--- src/rtl/rgb_seq_ctrl.sv ---
// rtl/rgb_seq_ctrl.sv - RGB LED brightness sequencer producing per-channel PWM enables
module rgb_seq_ctrl #(
   parameter int TICK_DIV   = 12000,
   parameter int PWM_BITS   = 8,
   parameter int HOLD_TICKS = 256,
   parameter int GAP_TICKS  = 64
) (
   input  logic       clk,
   input  logic       rst_n,
   input  logic       start,
   input  logic       stop,
   input  logic [1:0] mode,
   input  logic [2:0] color_sel,
   output logic       busy,
   output logic       done,
   output logic       pwm_r,
   output logic       pwm_g,
   output logic       pwm_b,
   output logic [2:0] state
);

   typedef enum logic [2:0] {
      S_IDLE      = 3'd0,
      S_RAMP_UP   = 3'd1,
      S_HOLD      = 3'd2,
      S_RAMP_DOWN = 3'd3,
      S_GAP       = 3'd4
   } state_t;

   localparam int TW   = (TICK_DIV > 2) ? $clog2(TICK_DIV) : 1;
   localparam int CMAX = (HOLD_TICKS > GAP_TICKS) ? HOLD_TICKS : GAP_TICKS;
   localparam int CW   = $clog2(CMAX + 1);

   localparam logic [TW-1:0]       TICK_LAST = TW'(TICK_DIV - 1);
   localparam logic [CW-1:0]       HOLD_LAST = CW'(HOLD_TICKS - 1);
   localparam logic [CW-1:0]       GAP_LAST  = CW'(GAP_TICKS - 1);
   localparam logic [PWM_BITS-1:0] LMAX      = '1;
   localparam logic [PWM_BITS-1:0] LMAX_M1   = PWM_BITS'((2 ** PWM_BITS) - 2);
   localparam logic [PWM_BITS-1:0] LVL_ONE   = PWM_BITS'(1);

   state_t              r_state;
   state_t              w_state_nxt;
   logic [TW-1:0]       r_tcnt;
   logic [PWM_BITS-1:0] r_pcnt;
   logic [PWM_BITS-1:0] r_level;
   logic [PWM_BITS-1:0] w_level_nxt;
   logic [CW-1:0]       r_cnt;
   logic [CW-1:0]       w_cnt_nxt;
   logic [1:0]          r_step;
   logic [1:0]          w_step_nxt;
   logic [1:0]          w_step_last;
   logic [1:0]          r_mode_q;
   logic [2:0]          r_color_q;
   logic                r_stop_pend;
   logic                w_stop_pend_nxt;
   logic                w_stop_now;
   logic                r_done;
   logic                w_done_nxt;
   logic                w_latch;
   logic                w_tick;
   logic [2:0]          w_mask;
   logic                w_lit;
   logic                r_pwm_r;
   logic                r_pwm_g;
   logic                r_pwm_b;

   assign busy  = (r_state != S_IDLE);
   assign done  = r_done;
   assign pwm_r = r_pwm_r;
   assign pwm_g = r_pwm_g;
   assign pwm_b = r_pwm_b;
   assign state = r_state;

   assign w_tick      = (r_tcnt == TICK_LAST);
   assign w_stop_now  = r_stop_pend | stop;
   assign w_step_last = (r_mode_q == 2'b10) ? 2'd3 : 2'd2;

   // Channel mask: explicit colour for single pass, fixed R,G,B(,W) rotation when looping
   always_comb begin
      w_mask = r_color_q;
      if (r_mode_q != 2'b00) begin
         case (r_step)
            2'd0:    w_mask = 3'b001;
            2'd1:    w_mask = 3'b010;
            2'd2:    w_mask = 3'b100;
            default: w_mask = 3'b111;
         endcase
      end
   end

   // State register
   always_ff @(posedge clk or negedge rst_n) begin
      if (!rst_n) begin
         r_state <= S_IDLE;
      end else begin
         r_state <= w_state_nxt;
      end
   end

   // Next-state and datapath updates; brightness steps only on ticks, stop acts at once
   always_comb begin
      w_state_nxt     = r_state;
      w_level_nxt     = r_level;
      w_cnt_nxt       = r_cnt;
      w_step_nxt      = r_step;
      w_stop_pend_nxt = r_stop_pend | (stop & busy);
      w_done_nxt      = 1'b0;
      w_latch         = 1'b0;
      case (r_state)
         S_IDLE: begin
            w_stop_pend_nxt = 1'b0;
            w_level_nxt     = '0;
            w_cnt_nxt       = '0;
            w_step_nxt      = 2'd0;
            if (start && !stop) begin
               w_latch = 1'b1;
               if ((mode == 2'b00) && (color_sel == 3'b000)) begin
                  w_done_nxt = 1'b1;
               end else begin
                  w_state_nxt = S_RAMP_UP;
               end
            end
         end
         S_RAMP_UP: begin
            if (stop) begin
               w_state_nxt = S_RAMP_DOWN;
            end else if (w_tick) begin
               if (r_level >= LMAX_M1) begin
                  w_level_nxt = LMAX;
                  w_cnt_nxt   = '0;
                  w_state_nxt = S_HOLD;
               end else begin
                  w_level_nxt = r_level + LVL_ONE;
               end
            end
         end
         S_HOLD: begin
            if (stop) begin
               w_state_nxt = S_RAMP_DOWN;
            end else if (w_tick) begin
               if (r_cnt >= HOLD_LAST) begin
                  w_cnt_nxt   = '0;
                  w_state_nxt = S_RAMP_DOWN;
               end else begin
                  w_cnt_nxt = r_cnt + 1'b1;
               end
            end
         end
         S_RAMP_DOWN: begin
            if (w_tick) begin
               if (r_level <= LVL_ONE) begin
                  w_level_nxt = '0;
                  w_cnt_nxt   = '0;
                  if (w_stop_now) begin
                     w_state_nxt     = S_IDLE;
                     w_done_nxt      = 1'b1;
                     w_stop_pend_nxt = 1'b0;
                  end else begin
                     w_state_nxt = S_GAP;
                  end
               end else begin
                  w_level_nxt = r_level - LVL_ONE;
               end
            end
         end
         S_GAP: begin
            w_level_nxt = '0;
            if (w_stop_now) begin
               w_state_nxt     = S_IDLE;
               w_done_nxt      = 1'b1;
               w_stop_pend_nxt = 1'b0;
            end else if (w_tick) begin
               if (r_cnt >= GAP_LAST) begin
                  w_cnt_nxt = '0;
                  if (r_mode_q == 2'b00) begin
                     w_state_nxt     = S_IDLE;
                     w_done_nxt      = 1'b1;
                     w_stop_pend_nxt = 1'b0;
                  end else begin
                     w_state_nxt = S_RAMP_UP;
                     w_step_nxt  = (r_step >= w_step_last) ? 2'd0 : r_step + 2'd1;
                  end
               end else begin
                  w_cnt_nxt = r_cnt + 1'b1;
               end
            end
         end
         default: begin
            w_state_nxt     = S_IDLE;
            w_level_nxt     = '0;
            w_stop_pend_nxt = 1'b0;
         end
      endcase
   end

   // Sequence registers; mode 11 is folded into 01 when latched
   always_ff @(posedge clk or negedge rst_n) begin
      if (!rst_n) begin
         r_level     <= '0;
         r_cnt       <= '0;
         r_step      <= 2'd0;
         r_mode_q    <= 2'b00;
         r_color_q   <= 3'b000;
         r_stop_pend <= 1'b0;
         r_done      <= 1'b0;
      end else begin
         r_level     <= w_level_nxt;
         r_cnt       <= w_cnt_nxt;
         r_step      <= w_step_nxt;
         r_stop_pend <= w_stop_pend_nxt;
         r_done      <= w_done_nxt;
         if (w_latch) begin
            r_mode_q  <= (mode == 2'b11) ? 2'b01 : mode;
            r_color_q <= color_sel;
         end
      end
   end

   // Step tick divider, held at zero while idle so the first tick lands TICK_DIV cycles in
   always_ff @(posedge clk or negedge rst_n) begin
      if (!rst_n) begin
         r_tcnt <= '0;
      end else if ((r_state == S_IDLE) || w_tick) begin
         r_tcnt <= '0;
      end else begin
         r_tcnt <= r_tcnt + 1'b1;
      end
   end

   // Free-running PWM period counter
   always_ff @(posedge clk or negedge rst_n) begin
      if (!rst_n) begin
         r_pcnt <= '0;
      end else begin
         r_pcnt <= r_pcnt + 1'b1;
      end
   end

   // Outputs are forced dark on the cycle the sequencer returns to idle
   assign w_lit = (w_state_nxt != S_IDLE) && (r_pcnt < r_level);

   // Registered PWM enables
   always_ff @(posedge clk or negedge rst_n) begin
      if (!rst_n) begin
         r_pwm_r <= 1'b0;
         r_pwm_g <= 1'b0;
         r_pwm_b <= 1'b0;
      end else begin
         r_pwm_r <= w_mask[0] & w_lit;
         r_pwm_g <= w_mask[1] & w_lit;
         r_pwm_b <= w_mask[2] & w_lit;
      end
   end

endmodule

--- config.mk ---
export PLATFORM = ihp-sg13g2
export DESIGN_NAME = rgb_seq_ctrl
export DESIGN_NICKNAME = d
export VERILOG_FILES = /design/src/rtl/rgb_seq_ctrl.sv
export SDC_FILE = /design/constraint.sdc
export NUM_CORES = 1
export LEC_CHECK = 0
export ABC_AREA = 1
export BUFFER_PORTS_ARGS = -buffer_cell sg13g2_buf_2
export CAP_MARGIN = 20
export CORE_AREA = 18 18 119 122
export DETAILED_ROUTE_END_ITERATION = 8
export DIE_AREA = 0 0 137 140
export PLACE_DENSITY = 0.79
export SYNTH_ARGS = -nofsm -noshare
export SYNTH_HDL_FRONTEND = slang
export SYNTH_SLANG_ARGS = --single-unit
--- constraint.sdc ---
create_clock -name clk -period 1.2 [get_ports clk]
set_input_delay 0.12 -clock clk [delete_from_list [all_inputs] [get_ports clk]]
set_output_delay 0.12 -clock clk [all_outputs]
set_load 0.03 [all_outputs]
--- ihp-sg13g2_excerpts/config.mk ---
# Some lines of ihp-sg13g2/config.mk
# The design's config.mk overrides what is set with ?=.
export DONT_USE_CELLS += \
sg13g2_lgcp_1 \
sg13g2_sighold \
sg13g2_slgcp_1 \
sg13g2_dfrbp_2
export IO_PLACER_V ?= Metal2
export IO_PLACER_H ?= Metal3
export CORE_MARGIN ?= 17.5
export PLACE_DENSITY ?= 0.65
export MIN_ROUTING_LAYER    ?= Metal2
export MAX_ROUTING_LAYER    ?= Metal5
--- ihp-sg13g2_excerpts/tech.lef ---
# Some lines of ihp-sg13g2/lef/sg13g2_tech.lef
LAYER Metal1
  TYPE ROUTING ;
  DIRECTION HORIZONTAL ;
  PITCH 0.42 ;
  WIDTH 0.16 ;
END Metal1
LAYER Metal2
  TYPE ROUTING ;
  DIRECTION VERTICAL ;
  PITCH 0.48 ;
  WIDTH 0.20 ;
END Metal2
LAYER Metal3
  TYPE ROUTING ;
  DIRECTION HORIZONTAL ;
  PITCH 0.42 ;
  WIDTH 0.20 ;
END Metal3
LAYER Metal4
  TYPE ROUTING ;
  DIRECTION VERTICAL ;
  PITCH 0.48 ;
  WIDTH 0.20 ;
END Metal4
LAYER Metal5
  TYPE ROUTING ;
  DIRECTION HORIZONTAL ;
  PITCH 0.42 ;
  WIDTH 0.20 ;
END Metal5
# Some lines of ihp-sg13g2/lef/sg13g2_stdcell.lef
SITE CoreSite
  CLASS CORE ;
  SIZE 0.48 BY 3.78 ;
END CoreSite
--- ihp-sg13g2_excerpts/setRC.tcl ---
# Some lines of ihp-sg13g2/setRC.tcl
# kohm/um and pF/um, for estimates until the routed wires are extracted.
set_layer_rc -layer Metal2 -resistance 2.53519E-03 -capacitance 1.69121E-04
set_layer_rc -layer Metal3 -resistance 1.54329E-03 -capacitance 1.82832E-04
set_layer_rc -layer Metal4 -resistance 6.31424E-04 -capacitance 1.66454E-04
set_layer_rc -layer Metal5 -resistance 6.84051E-04 -capacitance 8.57431E-05
set_wire_rc -signal -resistance 2.07259E-03 -capacitance 1.73072E-04
set_wire_rc -clock -resistance 2.48603E-03 -capacitance 1.44812E-04
--- ihp-sg13g2_excerpts/cells.lib ---
/* Excerpt of the cell library that the flow read, with its values unchanged. It holds, for a
   selection of cell families, the type with the most instances after synthesis of the first run.
   Some cells of the worst setup path after synthesis of the first run are included. Delay tables
   are given for some arcs of that path. Further tables are examples, with their first few index
   points only. Other cells, attributes and tables are omitted. */
/* ihp-sg13g2/lib/sg13g2_stdcell_typ_1p20V_25C.lib */
library (sg13g2_stdcell_typ_1p20V_25C) {
  delay_model : table_lookup;
  capacitive_load_unit (1,pf);
  leakage_power_unit : "1pW";
  time_unit : "1ns";
  voltage_unit : "1V";
  nom_temperature : 25;
  nom_voltage : 1.2;
  operating_conditions (sg13g2_stdcell_typ_1p20V_25C) {
    process : 1;
    temperature : 25;
    voltage : 1.2;
  }
  power_lut_template (POWER_7x7ds1) {
    variable_1 : input_transition_time;
    variable_2 : total_output_net_capacitance;
  }
  lu_table_template (TIMING_DELAY_7x7ds1) {
    variable_1 : input_net_transition;
    variable_2 : total_output_net_capacitance;
  }
  power_lut_template (passive_POWER_7x1ds1) {
    variable_1 : input_transition_time;
  }
  cell (sg13g2_dfrbpq_1) {
    area : 48.9888;
    cell_leakage_power : 510.516;
    pin (Q) {
      direction : "output";
      function : "IQ";
    }
    pin (CLK) {
      direction : "input";
      capacitance : 0.00276968;
      internal_power () {
        rise_power (passive_POWER_7x1ds1) {
          index_1 ("0.0186, 0.0966");
          values ( \
            "0.0110468, 0.0106605" \
          );
        }
      }
    }
    pin (D) {
      direction : "input";
      capacitance : 0.00141962;
    }
    pin (RESET_B) {
      direction : "input";
      capacitance : 0.00508666;
    }
    ff (IQ,IQN) {
      clear : "RESET_B'";
      clocked_on : "CLK";
      next_state : "D";
    }
  }
  cell (sg13g2_inv_1) {
    area : 5.4432;
    cell_leakage_power : 63.0032;
    pin (Y) {
      direction : "output";
      function : "!(A)";
      timing () {
        related_pin : "A";
        timing_sense : negative_unate;
        timing_type : combinational;
        cell_rise (TIMING_DELAY_7x7ds1) {
          index_1 ("0.0186, 0.0966, 0.174, 0.3294, 0.6408, 1.263, 2.5074");
          index_2 ("0.001, 0.0234, 0.039, 0.0648, 0.108, 0.18, 0.3");
          values ( \
            "0.0205647, 0.0848969, 0.128137, 0.199515, 0.318905, 0.518173, 0.849492", \
            "0.0398334, 0.127379, 0.172342, 0.243951, 0.363448, 0.563548, 0.894211", \
            "0.0494593, 0.16103, 0.211237, 0.285953, 0.405855, 0.604919, 0.93662", \
            "0.06145, 0.213087, 0.276414, 0.363301, 0.491278, 0.693125, 1.02497", \
            "0.0755205, 0.288689, 0.374069, 0.487653, 0.64212, 0.86334, 1.20383", \
            "0.0904964, 0.386189, 0.508826, 0.663145, 0.869187, 1.1435, 1.52963", \
            "0.103076, 0.507299, 0.680755, 0.904929, 1.19043, 1.56201, 2.05537" \
          );
        }
      }
    }
    pin (A) {
      direction : "input";
      capacitance : 0.00286745;
    }
  }
  cell (sg13g2_nand2_1) {
    area : 7.2576;
    cell_leakage_power : 81.2456;
    pin (Y) {
      direction : "output";
      function : "!(A*B)";
      timing () {
        related_pin : "A";
        timing_sense : negative_unate;
        timing_type : combinational;
        cell_rise (TIMING_DELAY_7x7ds1) {
          index_1 ("0.0186, 0.0966, 0.174, 0.3294, 0.6408, 1.263, 2.5074");
          index_2 ("0.001, 0.0234, 0.039, 0.0648, 0.108, 0.18, 0.3");
          values ( \
            "0.022718, 0.0868603, 0.130096, 0.20142, 0.320847, 0.520133, 0.85146", \
            "0.0437056, 0.129513, 0.174291, 0.246105, 0.365471, 0.565524, 0.89649", \
            "0.0541793, 0.163308, 0.213434, 0.287968, 0.407899, 0.606988, 0.938816", \
            "0.0673349, 0.215685, 0.278617, 0.36541, 0.493274, 0.695091, 1.0268", \
            "0.0822709, 0.29173, 0.37664, 0.49014, 0.644312, 0.865312, 1.20561", \
            "0.0964593, 0.388683, 0.511224, 0.665425, 0.871485, 1.1448, 1.53076", \
            "0.10454, 0.507495, 0.681373, 0.905076, 1.19194, 1.56387, 2.05647" \
          );
        }
      }
      internal_power () {
        related_pin : "B";
        rise_power (POWER_7x7ds1) {
          index_1 ("0.0186, 0.0966");
          index_2 ("0.001, 0.0234");
          values ( \
            "0.00191815, 0.00206323", \
            "0.00176814, 0.00192937" \
          );
        }
      }
    }
    pin (A) {
      direction : "input";
      capacitance : 0.00288593;
    }
    pin (B) {
      direction : "input";
      capacitance : 0.00297812;
    }
  }
}
Yosys cells after proc, flatten, opt, wreduce, memory -nomap -nowiden

Cells that the tools add are included.

Output and inout port bits: 8
Register bits after elaboration: 54

Reductions and logical operators: 19
$lt $le $gt $ge: 6
Equality and inequality tests: 20
Bitwise logic cells: 7
Multiplexer cells: 65
Add/subtract/negate cells: 6

Operators by type and width:

| cell                  | count |
|---|---|
| $mux 9                | 11 |
| $mux 3                | 15 |
| $pmux 9 s5            | 1 |
| $mux 8                | 5 |
| $pmux 8 s3            | 1 |
| $ne 2x2->1 const B    | 11 |
| $mux 1                | 20 |
| $add 8x1->8 const B   | 2 |
| $pmux 3 s5            | 1 |
| $add 14x1->14 const B | 1 |
| $eq 14x14->1 const B  | 1 |
| $mux 14               | 1 |
| $mux 2                | 6 |
| $reduce_and 10->1     | 1 |
| $add 9x1->9 const B   | 1 |
| $ge 9x6->1 const B    | 1 |
| $ge 9x8->1 const B    | 1 |
| $pmux 3 s3            | 1 |
| $ge 8x8->1 const B    | 1 |
| $le 8x1->1 const B    | 1 |
| $lt 8x8->1            | 1 |
| $sub 8x1->8 const B   | 1 |
| $eq 2x2->1 const B    | 3 |
| $eq 3x2->1 const B    | 2 |
| 21 further kinds      | 33 |

Longest topological paths before layout

Gate-level depths: netlist of the first run.

Depth in word-level cells: 9
Mapped depth: 12
Mapped depth without buffers: 12

Worst setup path before layout of the first run

No wires, ideal clock.

Kind: flip-flop to flip-flop
Start point: reg r_state[1] (netlist: state[1])
End point: reg r_pwm_b (netlist: pwm_b)
Slack: -0.123 ns
Library setup time: 0.129 ns
Arrival: 1.194 ns
Stages on the path, launching flop included: 12
Path through: dfrbpq_1 > nor2_1 > nand2_1 > inv_1 > and3_1 > buf_2 > nand2_1 > nand2_1 > a21oi_1 > nand2_1 > nor2_2 > nor3_1

Elaborated cells on any way between the ends: 22
Classes of those cells: eq/ne: 4; mux: 14; bitwise: 1; reduce/logical: 3

RTL lines:

| item                               | line | text |
|---|---|---|
| start, declared                    | 41   | `state_t r_state;` |
| start signal, assigned             | 96   | `r_state <= w_state_nxt;` |
| $eq 3x3->1 (tied with other cells) | 109  | `case (r_state)` |
| $pmux 3 s5 (*)                     | 109  |  |
| net w_state_nxt[0]                 | 42   | `state_t w_state_nxt;` |
| $reduce_bool 3->1 (*)              | 240  | `assign w_lit = (w_state_nxt != S_IDLE) && (r_pcnt < r_level);` |
| $logic_and 1x1->1 (*)              | 240  |  |
| $and 1x1->1 (*)                    | 251  | `r_pwm_b <= w_mask[2] & w_lit;` |
| end signal, assigned               | 251  |  |
| end, declared                      | 65   | `logic r_pwm_b;` |

Mark *: on every way through the listed nets, which the timed path passes. The rest lies on a longest branch.
A chain may end at the register's enable or synchronous reset.

Worst setup path in the final report of the first run

Start point: reg r_tcnt[2]
End point: reg r_cnt[2]

Longest elaborated chain between the ends: 3
Elaborated cells on any way between the ends: 6
Classes of those cells: eq/ne: 5; reduce/logical: 1

RTL lines:

| item                            | line | text |
|---|---|---|
| start, declared                 | 43   | `logic [TW-1:0] r_tcnt;` |
| start signal, assigned          | 226  | `r_tcnt <= r_tcnt + 1'b1;` |
| $eq 14x14->1 (*)                | 74   | `assign w_tick = (r_tcnt == TICK_LAST);` |
| $ne 2x2->1 (no line)            | -    |  |
| $reduce_and 10->1 (no line) (*) | -    |  |
| end signal, assigned            | 208  | `r_cnt <= w_cnt_nxt;` |
| end, declared                   | 47   | `logic [CW-1:0] r_cnt;` |

Mark *: on every way between the ends. The rest lies on a longest branch, timed or not.

The excerpt's cells in the synthesized netlist of the first run

Cells by type:

| cell             | count | total area (µm²) |
|---|---|---|
| inv_1            | 61    | 332.0 |
| nand2_1          | 60    | 435.5 |
| dfrbpq_1         | 53    | 2596.4 |
| other types (26) | 207   | 1975.3 |
| all cells        | 381   | 5339.2 |

Worst setup path after synthesis of the first run, arc by arc

No wires, ideal clock.

Kind: flip-flop to flip-flop
Clock arrival at the launching flip-flop: 0.0000 ns

Arcs:

| cell     | timing arc | transitions  | input slew (ns) | fanout | load capacitance (pF) | cell delay (ns) | output arrival (ns) |
|---|---|---|---|---|---|---|---|
| dfrbpq_1 | CLK -> Q   | rise -> fall | 0.0000          | 4      | 0.0411                | 0.2394          | 0.2394 |
| nor2_1   | A -> Y     | fall -> rise | 0.1314          | 2      | 0.0058                | 0.1027          | 0.3422 |
| nand2_1  | A -> Y     | rise -> fall | 0.0855          | 3      | 0.0359                | 0.2112          | 0.5534 |
| inv_1    | A -> Y     | fall -> rise | 0.2106          | 5      | 0.0150                | 0.1277          | 0.6810 |
| and3_1   | A -> X     | rise -> rise | 0.1027          | 1      | 0.0027                | 0.1292          | 0.8102 |
| buf_2    | A -> X     | rise -> rise | 0.0327          | 9      | 0.0298                | 0.1070          | 0.9172 |
| nand2_1  | A -> Y     | rise -> fall | 0.0713          | 1      | 0.0029                | 0.0544          | 0.9716 |
| nand2_1  | B -> Y     | fall -> rise | 0.0389          | 1      | 0.0030                | 0.0391          | 1.0107 |
| a21oi_1  | B1 -> Y    | rise -> fall | 0.0350          | 1      | 0.0028                | 0.0316          | 1.0423 |
| nand2_1  | A -> Y     | fall -> rise | 0.0504          | 2      | 0.0072                | 0.0514          | 1.0936 |
| nor2_2   | B -> Y     | rise -> fall | 0.0449          | 3      | 0.0085                | 0.0377          | 1.1314 |
| nor3_1   | C -> Y     | fall -> rise | 0.0313          | 1      | 0.0014                | 0.0627          | 1.1941 |

Arrival: 1.1941 ns
Data required time: 1.0707 ns
Slack: -0.1233 ns

==> results of run 1 <==
## layer usage
metal / GRT usage, % / wire [um] / share of wire [%] / up-vias
Metal3: 10.2 / 3880 / 37 / 99
Metal2: 21.3 / 6020 / 58 / 1305
Metal4: 0.247 / 526 / 5.0 / 2
Metal5: 0 / 2 / 0.019 / -
Metal1: - / - / - / 1550
## kinds of logic (layout without fill, tap and decap cells)
family	after synthesis	after routing	share of synthesized area, %
AOI/OAI and AO/OA	63	63	11.4
muxes	1	1	0.340
and+or+nand+nor	187	187	29.3
DFF	53	53	48.6
buffers and inverters	66	203	7.41
xor gates and xnor gates	11	11	2.99
## worst reg2reg max path, stage by stage, from the launching register on
cell and delay [ns]:
dfrbpq_2 0.20, nand3_1 0.13, nor2b_2 0.11, nand3_1 0.10, buf_4 0.11, nor2_2 0.07, o21ai_1 0.08, nand2_1 0.05
nand3_1 0.09, buf_4 0.11, inv_8 0.04, nand3_1 0.07, o21ai_1 0.06
## timing repair
item	4_1_cts	5_1_grt
setup buffers	12	13
setup endpoints to repair	33	38
pin swaps	10	9
resized for setup	20	42
## flip-flops by register name, indices dropped and copies added (netlist names), 2 cells and up
signal     cells
state          3
r_cnt          8
r_tcnt        14
r_pcnt         8
r_step         2
r_mode_q       2
r_level        8
r_color_q      3
## power by group
group	switching [mW]	total [mW]	internal, mW
clock network	0.398	0.720	0.322
registers	0.0000000000000000485	2.27	2.27
logic	0.0316	0.0459	0.0143
## cells in the mapped netlist (all sizes together) (3+ instances only)
master,instances
nand3,26
a21oi,22
nor2,50
o21ai,25
inv,62
nand2b,6
buf,4
xnor2,9
a22oi,15
nor2b,8
and2,3
nand2,63
nor3,26
dfrbpq,53
## cell type report
class                      instances  share of cell area (%)
sequential                        53                    38.6
clock inverter                     3                   0.242
multi-input combinational        262                    37.4
inverter                          62                    5.49
clock buffer                      13                    2.37
timing repair buffer             125                    15.9
## through the flow
stage	setup TNS (ns)	total power [mW]
4_1_cts	-1.76	3.05
2_1_floorplan	0	2.30
3_3_place_gp	-0.686	2.34
3_5_place_dp	-2.04	2.34
5_1_grt	-6.34	3.11
6_report	-2.46	3.03
## worst paths after layout
kind,start,to,slack [ns],cells after the start
hold reg to reg,r_pcnt[7]$_DFF_PN0_,r_pcnt[7]$_DFF_PN0_,0.29,1
setup / recovery,r_tcnt[2]$_DFF_PN0_,r_cnt[2]$_DFFE_PN0P_,-0.14,12
min in group asynchronous,rst_n,r_color_q[1]$_DFFE_PN0P_,0.09,1
max in group asynchronous,rst_n,pwm_b$_DFF_PN0_,0.68,3
hold / removal,mode[1],r_mode_q[1]$_DFFE_PN0P_,0.05,3
setup reg to reg,r_tcnt[2]$_DFF_PN0_,r_cnt[2]$_DFFE_PN0P_,-0.14,12
==> out/summary.txt, run 1 <==
Area of the multi-input gates = 2520 um^2
Post-Route WL = 10,400 um
Sequential share of the synthesized area = 48.6%
Die height = 140 um
Violated checks = negative setup slack
Row count = 27
Crit-path cells = nand3_1, nor2b_2, nand3_1, buf_4, nor2_2, o21ai_1, nand2_1, nand3_1, buf_4, inv_8, nand3_1, o21ai_1
Clk Latency, worst-skew pair = 0.24 ns
Commonest non-fill, non-tap cell in the layout = buf_1
DP Wirelength = 7740 um
Drt first pass iters = 4
Final instance area = 6750 um^2
Final non-filler cell total = 518
Fill count = 499
Crit path launch type = register
H-tree lvl count = 3
Worst Path Required = 1.30 ns
Hold Crit Class = in -> reg
Dpl cell area = 6140 um^2
CP max stage cell = dfrbpq_2
Synth unique cells = 29
Most frequent cells in the layout = 89 x buf_1, 57 x inv_1, 48 x nand2_1, 48 x dfrbpq_1, 39 x nor2_1
Unrepaired setup endpoints after global routing = true
Max_cap viols = 0
Nets = 522
Initial antenna violation count = 0
Placed Cells = 483
Register area = 2610 um^2
Share of cells above drive strength 1 = 21.4%
Core area = 10,200 um^2
Seq cells post-synth = 53
Die width = 137 um
Synth warn = 1
Final setup violation count = 26
Status = finished, violations left
# hold bufs at CTS = 0
Clk buf depth = 2
Port bufs = 16
ANT nets after route = 0
Cts bufs inserted = 9
Yosys top cell area share = 48.6%
Final clock period utilization by the worst path = 112%
Clock sinks = 53
Die ar. = 19,200 um^2
Detailed Route Iter0 Violations = 184
CP Capture Type = register
Final WS setup = -0.141 ns
DR WL/cell = 20.2 um
Final RePlAce weighted congestion = 0.456
CP Class = reg -> reg
CP peak stage delay = 0.20 ns
Tap cells = 0
# DRC = 0
First-pass GRT wire length = 17,000 um
Syn_area_per_cell = 14.0 um^2
Drt via density = 5.71
Tightest Pin Transition = 0.212 ns
Vias post-DR = 2,956
Worst Hold Margin = 0.0532 ns
Crit path max-delay family = simple AND/OR/NAND/NOR gates
Final core utilization = 65.9%
Power per cell area = 449 nW/um^2
Synth area leader = dfrbpq_1
Largest net degree at the start of global routing = 9
Vias in the first global route = 2,893
GRT Residual Overflow = 0
GRT Total Usage = 7.52%
Post-layout min period = 1.34 ns
Most frequent cell on the critical path = nand3_1
Fin. max-slew vios = 0
Clock Skew = 0.00972 ns
Pre-CTS setup slack = -0.129 ns
Endpoints failing hold = 0
Ranking of synthesized cells by area = dfrbpq_1 49%, nand2_1 8.2%, nor2_1 6.3%, inv_1 6.2%, nand3_1 4.4%
Post-Syn Nets = 390
Worst-path maximum fanout = 8
Ports = 17
TritonCTS clock tree = built
Max Freq = 746 MHz
Peak supply drop = 5.07 mV
Root Buffer = buf_4
Mapped Cells = 381
Number of buffers and inverters on the critical path = 3
Layout area overhead = 26.4%
Leakage = 259 nW
Initial Utilization = 52.2%
Max-fanout violation count = 0
Synth Flop Type = dfrbpq_1
CTS clk-pin slew, worst paths = 0.05 ns
Slew headroom = 91.5%
Syn Std Cell Area = 5340 um^2
Critical Path AT = 1.44 ns
Ant. Diodes = 0
No activity file was read; power rests on OpenSTA's default activity.
==> inputs of run 2 (changes only) <==
--- a/config.mk
+++ b/config.mk
@@ -9,8 +9,9 @@
 export BUFFER_PORTS_ARGS = -buffer_cell sg13g2_buf_2
 export CAP_MARGIN = 20
-export CORE_AREA = 18 18 119 122
+export CORE_AREA = 18 18 95 154
+export CTS_CLUSTER_DIAMETER = 150
 export DETAILED_ROUTE_END_ITERATION = 8
-export DIE_AREA = 0 0 137 140
-export PLACE_DENSITY = 0.79
+export DIE_AREA = 0 0 113 172
+export PLACE_DENSITY = 0.78
 export SYNTH_ARGS = -nofsm -noshare
 export SYNTH_HDL_FRONTEND = slang
==> constraint.sdc (replaced) <==
create_clock -name clk -period 1.2 [get_ports clk]
set_input_delay 0.12 -clock clk [delete_from_list [all_inputs] [get_ports clk]]
set_output_delay 0.12 -clock clk [all_outputs]
set_load 0.05 [all_outputs]
==> out/summary.txt, run 2 (synthesis results as in run 1) <==
Initial antenna violation count = 0 (unchanged)
Ports = 17 (unchanged)
ANT nets after route = 0 (unchanged)
Max_cap viols = 0 (unchanged)
Final clock period utilization by the worst path = 117% (+5.2 points)
CP Class = reg -> reg
Tightest Pin Transition = 0.300 ns (+0.0878 ns)
Largest net degree at the start of global routing = 9 (unchanged)
Post-Route WL = 10,200 um (-2.7%)
Max Freq = 712 MHz (-4.4%)
Reg2reg end = r_cnt[3]$_DFFE_PN0P_
CP peak stage delay = 0.20 ns (about the same)
Hold worst-path end = r_mode_q[1]$_DFFE_PN0P_
Psw = 407 uW (-5.3%)
CP Capture Type = register
Register area = 2600 um^2 (-0.14%)
Detailed Route Iter0 Violations = 183 (-0.54%)
Violated checks = negative setup slack
Die ar. = 19,400 um^2 (+1.3%)
Crit path launch type = register
Endpoints failing hold = 0 (unchanged)
Die height = 172 um (+23%)
Sequential Power Share = 75.3% (+0.6 points)
Nets = 523 (+0.19%)
Die width = 113 um (-18%)
Crit-path cells = nand3_1, nor2b_2, nand3_1, buf_4, nor2_2, o21ai_1, nand2_1, nand3_1, buf_4, inv_8, buf_1, nand2b_2, a21oi_2
# DRC = 0 (unchanged)
Critical Path AT = 1.52 ns (+0.08 ns)
Clock sinks = 53 (unchanged)
Switching share of power = 13.5% (-0.65 points)
Vias in the first global route = 2,820 (-2.5%)
CP max stage cell = dfrbpq_1
Clock share of power = 23.2% (-0.6 points)
Combinational share of power = 1.5% (about the same)
Hold Path Origin = mode[1]
Top routing layer in use = Metal4
Final core utilization = 66.5% (+0.60 points)
Reg-to-reg slack, setup = -0.20 ns (-0.06 ns)
DP Wirelength = 7640 um (-1.3%)
Hold Crit Class = in -> reg
Fill count = 522 (+4.6%)
Tap cells = 0 (unchanged)
GRT Total Usage = 7.62% (+0.10 points)
Post-layout min period = 1.40 ns (+0.0623 ns)
Pre-CTS setup slack = -0.151 ns (-0.0221 ns)
Area of the multi-input gates = 2480 um^2 (-1.5%)
Power per cell area = 448 nW/um^2 (-0.25%)
Most frequent cells in the layout = 93 x buf_1, 54 x inv_1, 53 x nand2_1
Clock Skew = 0.00403 ns (-0.00570 ns)
Final WS setup = -0.204 ns (-0.0623 ns)
Final RePlAce weighted congestion = 0.452 (-0.92%)
Clk Latency, worst-skew pair = 0.23 ns (about the same)
Core area = 10,100 um^2 (-1.4%)
Row count = 35 (+30%)
Reg2Reg Depth = 13 (+1)
Initial Utilization = 52.9% (+0.73 points)
GRT Residual Overflow = 0 (unchanged)
TritonCTS clock tree = built
Ant. Diodes = 0 (unchanged)
Metal4 wire len = 594 um (+13%)
Critical R2R Launch = r_tcnt[2]$_DFF_PN0_
Share of cells above drive strength 1 = 19.5% (-2.0 points)
Int Pwr = 2.60 mW (about the same)
Worst-path maximum fanout = 8 (unchanged)
Most frequent cell on the critical path = nand3_1
Status = finished, violations left
Peak supply drop = 10.0 mV (+98%)
CTS clk-pin slew, worst paths = 0.05 ns (about the same)
Metal3 WL post-DR = 3260 um (-16%)
Final setup violation count = 35 (+35%)
DR WL/cell = 19.6 um (-2.9%)
Vias post-DR = 2,915 (-1.4%)
Root Buffer = buf_4
Port bufs = 16 (unchanged)
Max-fanout violation count = 0 (unchanged)
Setup Total Neg Slack = -3.62 ns (-1.16 ns)
H-tree lvl count = 3 (unchanged)
Clk buf depth = 2 (unchanged)
Commonest non-fill, non-tap cell in the layout = buf_1
Fin. max-slew vios = 0 (unchanged)
Cts bufs inserted = 9 (unchanged)
Worst Path Required = 1.31 ns (about the same)
Unrepaired setup endpoints after global routing = true
Leakage = 247 nW (-4.4%)
Max reg flops = 14 (unchanged)
Wire length on Metal2 = 6300 um (+4.5%)
Layout area overhead = 25.8%
Drt via density = 5.62 (-1.6%)
Slew headroom = 88.0% (-3.5 points)
Drt first pass iters = 4 (unchanged)
Hold Crit Depth = 3 (unchanged)
Largest register by flop count = r_tcnt
First-pass GRT wire length = 16,700 um (-1.5%)
## run 2: cell types whose count changed in the layout (fill, tap and decap cells not counted), sizes merged
| cell | change |
|---|---|
| buf | +1 |
## run 2: worst max path at each step
stage / from / to / slack (ns) / cells after the start
3_5_place_dp: r_tcnt[2]$_DFF_PN0_ / r_tcnt[13]$_DFF_PN0_ / -0.15 / 12
2_1_floorplan: state[1]$_DFF_PN0_ / pwm_b$_DFF_PN0_ / -0.002 / 11
6_report: r_tcnt[2]$_DFF_PN0_ / r_cnt[3]$_DFFE_PN0P_ / -0.20 / 13
5_1_grt: r_tcnt[2]$_DFF_PN0_ / pwm_b$_DFF_PN0_ / -0.31 / 11
4_1_cts: r_tcnt[1]$_DFF_PN0_ / r_cnt[3]$_DFFE_PN0P_ / -0.12 / 12
3_3_place_gp: r_tcnt[0]$_DFF_PN0_ / pwm_g$_DFF_PN0_ / -0.08 / 10
## run 2: final cells by class
class                   instances  area share (%)
inverters                      62            5.49
clock inverters                 3           0.243
repair buffers                126            16.2
flip-flops and latches         53            38.7
clock buffers                  13            2.38
multi-input cells             262            37.0
## run 2: power groups by stage
stage                     sequential (mW)  combinational [mW]  clock (mW)
after floorplan                      2.30             0.00225           0
after global placement               2.30              0.0440           0
after detailed placement             2.30              0.0453           0
after CTS                            2.27              0.0454       0.722
after global routing                 2.26              0.0491       0.786
final                                2.27              0.0453       0.698
## run 2: what timing repair did
action,4_1_cts,5_1_grt
hold buffers,0,0
gates resized for setup,21,21
setup buffers,21,5
pin swaps,11,12
endpoints found under the setup margin,34,38
## run 2: layer usage
| metal | track usage (%) | up-vias |
|---|---|---|
| Metal1 | - | 1557 |
| Metal4 | 0.148 | 0 |
| Metal3 | 9.31 | 92 |
| Metal2 | 22.7 | 1266 |
| Metal5 | 0 | - |
## run 2: worst max-delay path: cells and delay by family (launching register included)
kind,cells,cell delay (ns)
and+or+nand+nor,7,0.61
buffers and inverters,4,0.34
DFF,1,0.20
AOI/OAI and AO/OA,2,0.12
## run 2: metrics by stage
stage | instances | hold slack (ns) | power, mW | cell area [um^2]
after floorplan | 381 | 0.217 | 2.30 | 5380
after global placement | 484 | 0.271 | 2.34 | 6190
after detailed placement | 484 | 0.271 | 2.34 | 6190
after CTS | 515 | 0.0437 | 3.03 | 6560
after global routing | 519 | 0.0394 | 3.10 | 6720
final | 519 | 0.0591 | 3.01 | 6720
==> inputs of run 3 (changes only) <==
- CORE_AREA: 18 18 95 154 -> 18 18 94 153
- DIE_AREA: 0 0 113 172 -> 0 0 112 171
- PLACE_DENSITY: 0.78 -> 0.77
- clock period: 1.2 -> 1.4 ns (I/O delays scaled with it)
==> out/summary.txt, run 3 (synthesis results as in run 1) <==
Ant. Diodes = 0 (unchanged)
Largest net degree at the start of global routing = 9 (unchanged)
First-pass GRT wire length = 15,000 um (-11%)
Unrepaired setup endpoints after global routing = true
Initial Utilization = 53.6% (+0.67 points)
Total power = 2.55 mW (-15%)
Die height = 171 um (-0.58%)
CP Class = reg -> reg
Most frequent cells in the layout = 61 x inv_1, 53 x nand2_1, 51 x dfrbpq_1
Fill count = 534 (+2.3%)
TritonCTS clock tree = built
Final setup violation count = 0 (-100%)
Clock Skew = 0.00672 ns (+0.00269 ns)
Drt via density = 5.95 (+5.9%)
Core area = 9970 um^2 (-1.3%)
Clock sinks = 53 (unchanged)
Dpl cell area = 5710 um^2 (-7.7%)
Largest register by flop count = r_tcnt
Commonest non-fill, non-tap cell in the layout = inv_1
Max reg flops = 14 (unchanged)
Max_cap viols = 0 (unchanged)
Fin. max-slew vios = 0 (unchanged)
Hold Crit Class = in -> reg
Post-layout min period = 1.36 ns (-0.0461 ns)
Port bufs = 16 (unchanged)
Hold Path Origin = mode[1]
ANT nets after route = 0 (unchanged)
Clk buf depth = 2 (unchanged)
Status = complete, no violations
GR Layer Usage Metal2 = 20.5% (-2.1 points)
# hold bufs at CTS = 0 (unchanged)
Vias post-DR = 2,683 (-8.0%)
Power per cell area = 418 nW/um^2 (-6.8%)
Detailed Route Iter0 Violations = 136 (-26%)
Die ar. = 19,200 um^2 (-1.5%)
Drt first pass iters = 4 (unchanged)
Final RePlAce weighted congestion = 0.446 (-1.2%)
Initial antenna violation count = 0 (unchanged)
Vias in the first global route = 2,520 (-11%)
Tap cells = 0 (unchanged)
Hold worst-path end = r_mode_q[1]$_DFFE_PN0P_
Setup Total Neg Slack = 0 ns (+3.62 ns)
CTS clk-pin slew, worst paths = 0.05 ns (about the same)
GRT Total Usage = 7.03% (-0.59 points)
Metal4 usage = 0.502% (+0.35 points)
# DRC = 0 (unchanged)
Hold Crit Depth = 3 (unchanged)
Layout area overhead = 14.1%
Metal3 usage = 8.66% (-0.65 points)
Reg-to-reg slack, setup = 0.04 ns (+0.25 ns)
Root Buffer = buf_4
Reg2reg end = pwm_r$_DFF_PN0_
Cts bufs inserted = 9 (unchanged)
H-tree lvl count = 3 (unchanged)
Final instance area = 6090 um^2 (-9.3%)
Worst-path maximum fanout = 6 (-2)
Placed Cells = 427 (-12%)
Row count = 35 (unchanged)
DP Wirelength = 7370 um (-3.5%)
Final non-filler cell total = 451 (-13%)
Critical Path AT = 1.47 ns (-0.05 ns)
Nets = 459 (-12%)
Share of cells above drive strength 1 = 15.7% (-3.7 points)
Most Crowded Layer GR = Metal2
Peak supply drop = 4.26 mV (-58%)
Worst Path Required = 1.51 ns (+0.20 ns)
Final WS setup = 0.0426 ns (+0.246 ns)
Pre-CTS setup slack = 0.00752 ns (+0.158 ns)
Reg2Reg Depth = 11 (-2)
Endpoints failing hold = 0 (unchanged)
Leakage = 270 nW (+9.2%)
Die width = 112 um (-0.88%)
Final clock period utilization by the worst path = 97.0% (-20 points)
GRT Residual Overflow = 0 (unchanged)
Critical R2R Launch = r_level[7]$_DFFE_PN0P_
Crit path launch type = register
Worst Hold Margin = 0.0820 ns (+0.0229 ns)
Clk Latency, worst-skew pair = 0.24 ns (about the same)
Slew headroom = 89.6% (+1.6 points)
CP Capture Type = register
Final core utilization = 61.1% (-5.4 points)
Max Freq = 737 MHz (+3.4%)
Max-fanout violation count = 0 (unchanged)
Ports = 17 (unchanged)
DR WL/cell = 20.8 um (+6.4%)
Tightest Pin Transition = 0.261 ns (-0.0395 ns)
Post-Route WL = 9380 um (-7.6%)
-- run 3: cell types whose count changed in the layout (fill, tap and decap cells not counted), sizes merged --
| cell | previous run | this run |
|---|---|---|
| buf | 139 | 71 |
-- run 3: worst max path at each step --
stage / from / end / slack (ns)
after global placement: r_tcnt[0]$_DFF_PN0_ / pwm_b$_DFF_PN0_ / 0.04
after floorplan: state[1]$_DFF_PN0_ / pwm_b$_DFF_PN0_ / 0.02
after detailed placement: r_tcnt[0]$_DFF_PN0_ / pwm_g$_DFF_PN0_ / 0.008
after global routing: r_tcnt[1]$_DFF_PN0_ / r_tcnt[13]$_DFF_PN0_ / -0.09
after CTS: r_tcnt[0]$_DFF_PN0_ / pwm_g$_DFF_PN0_ / 0.003
final: r_level[7]$_DFFE_PN0P_ / pwm_r$_DFF_PN0_ / 0.04
-- run 3: final cells by class --
cell class	instances	area, um^2	share of cell area [%]
clock buffers	9	131	2.14
repair buffers	62	557	9.14
clock inverters	3	16.3	0.268
flip-flops and latches	53	2600	42.7
multi-input cells	262	2430	39.9
inverters	62	356	5.84
-- run 3: routing by layer --
metal   vias to the layer above  routed length, um
Metal1                     1420                  -
Metal3                      119               3280
Metal2                     1144               5350
Metal4                        0                759
Metal5                        -                  0
-- run 3: what timing repair did --
item | CTS | global route
resized for setup | 0 | 31
gates cloned | 0 | 0
setup buffers | 1 | 11
pin swaps | 0 | 8
setup endpoints to repair | 3 | 29
-- run 3: critical path, cell delays in order, from the launching register on --
cell and delay, ns:
dfrbpq_1 0.23, nor3_1 0.13, nand3_1 0.14, nand2_1 0.09
inv_1 0.05, a21oi_1 0.11, buf_1 0.12, nand2_1 0.05
a21oi_1 0.09, nand2_2 0.08, nor2_2 0.10, nor3_1 0.05
-- run 3: power by group --
part,internal (mW),switching (mW)
combinational,0.0109,0.0253
sequential,1.94,0.0000000000000000341
clock,0.244,0.322
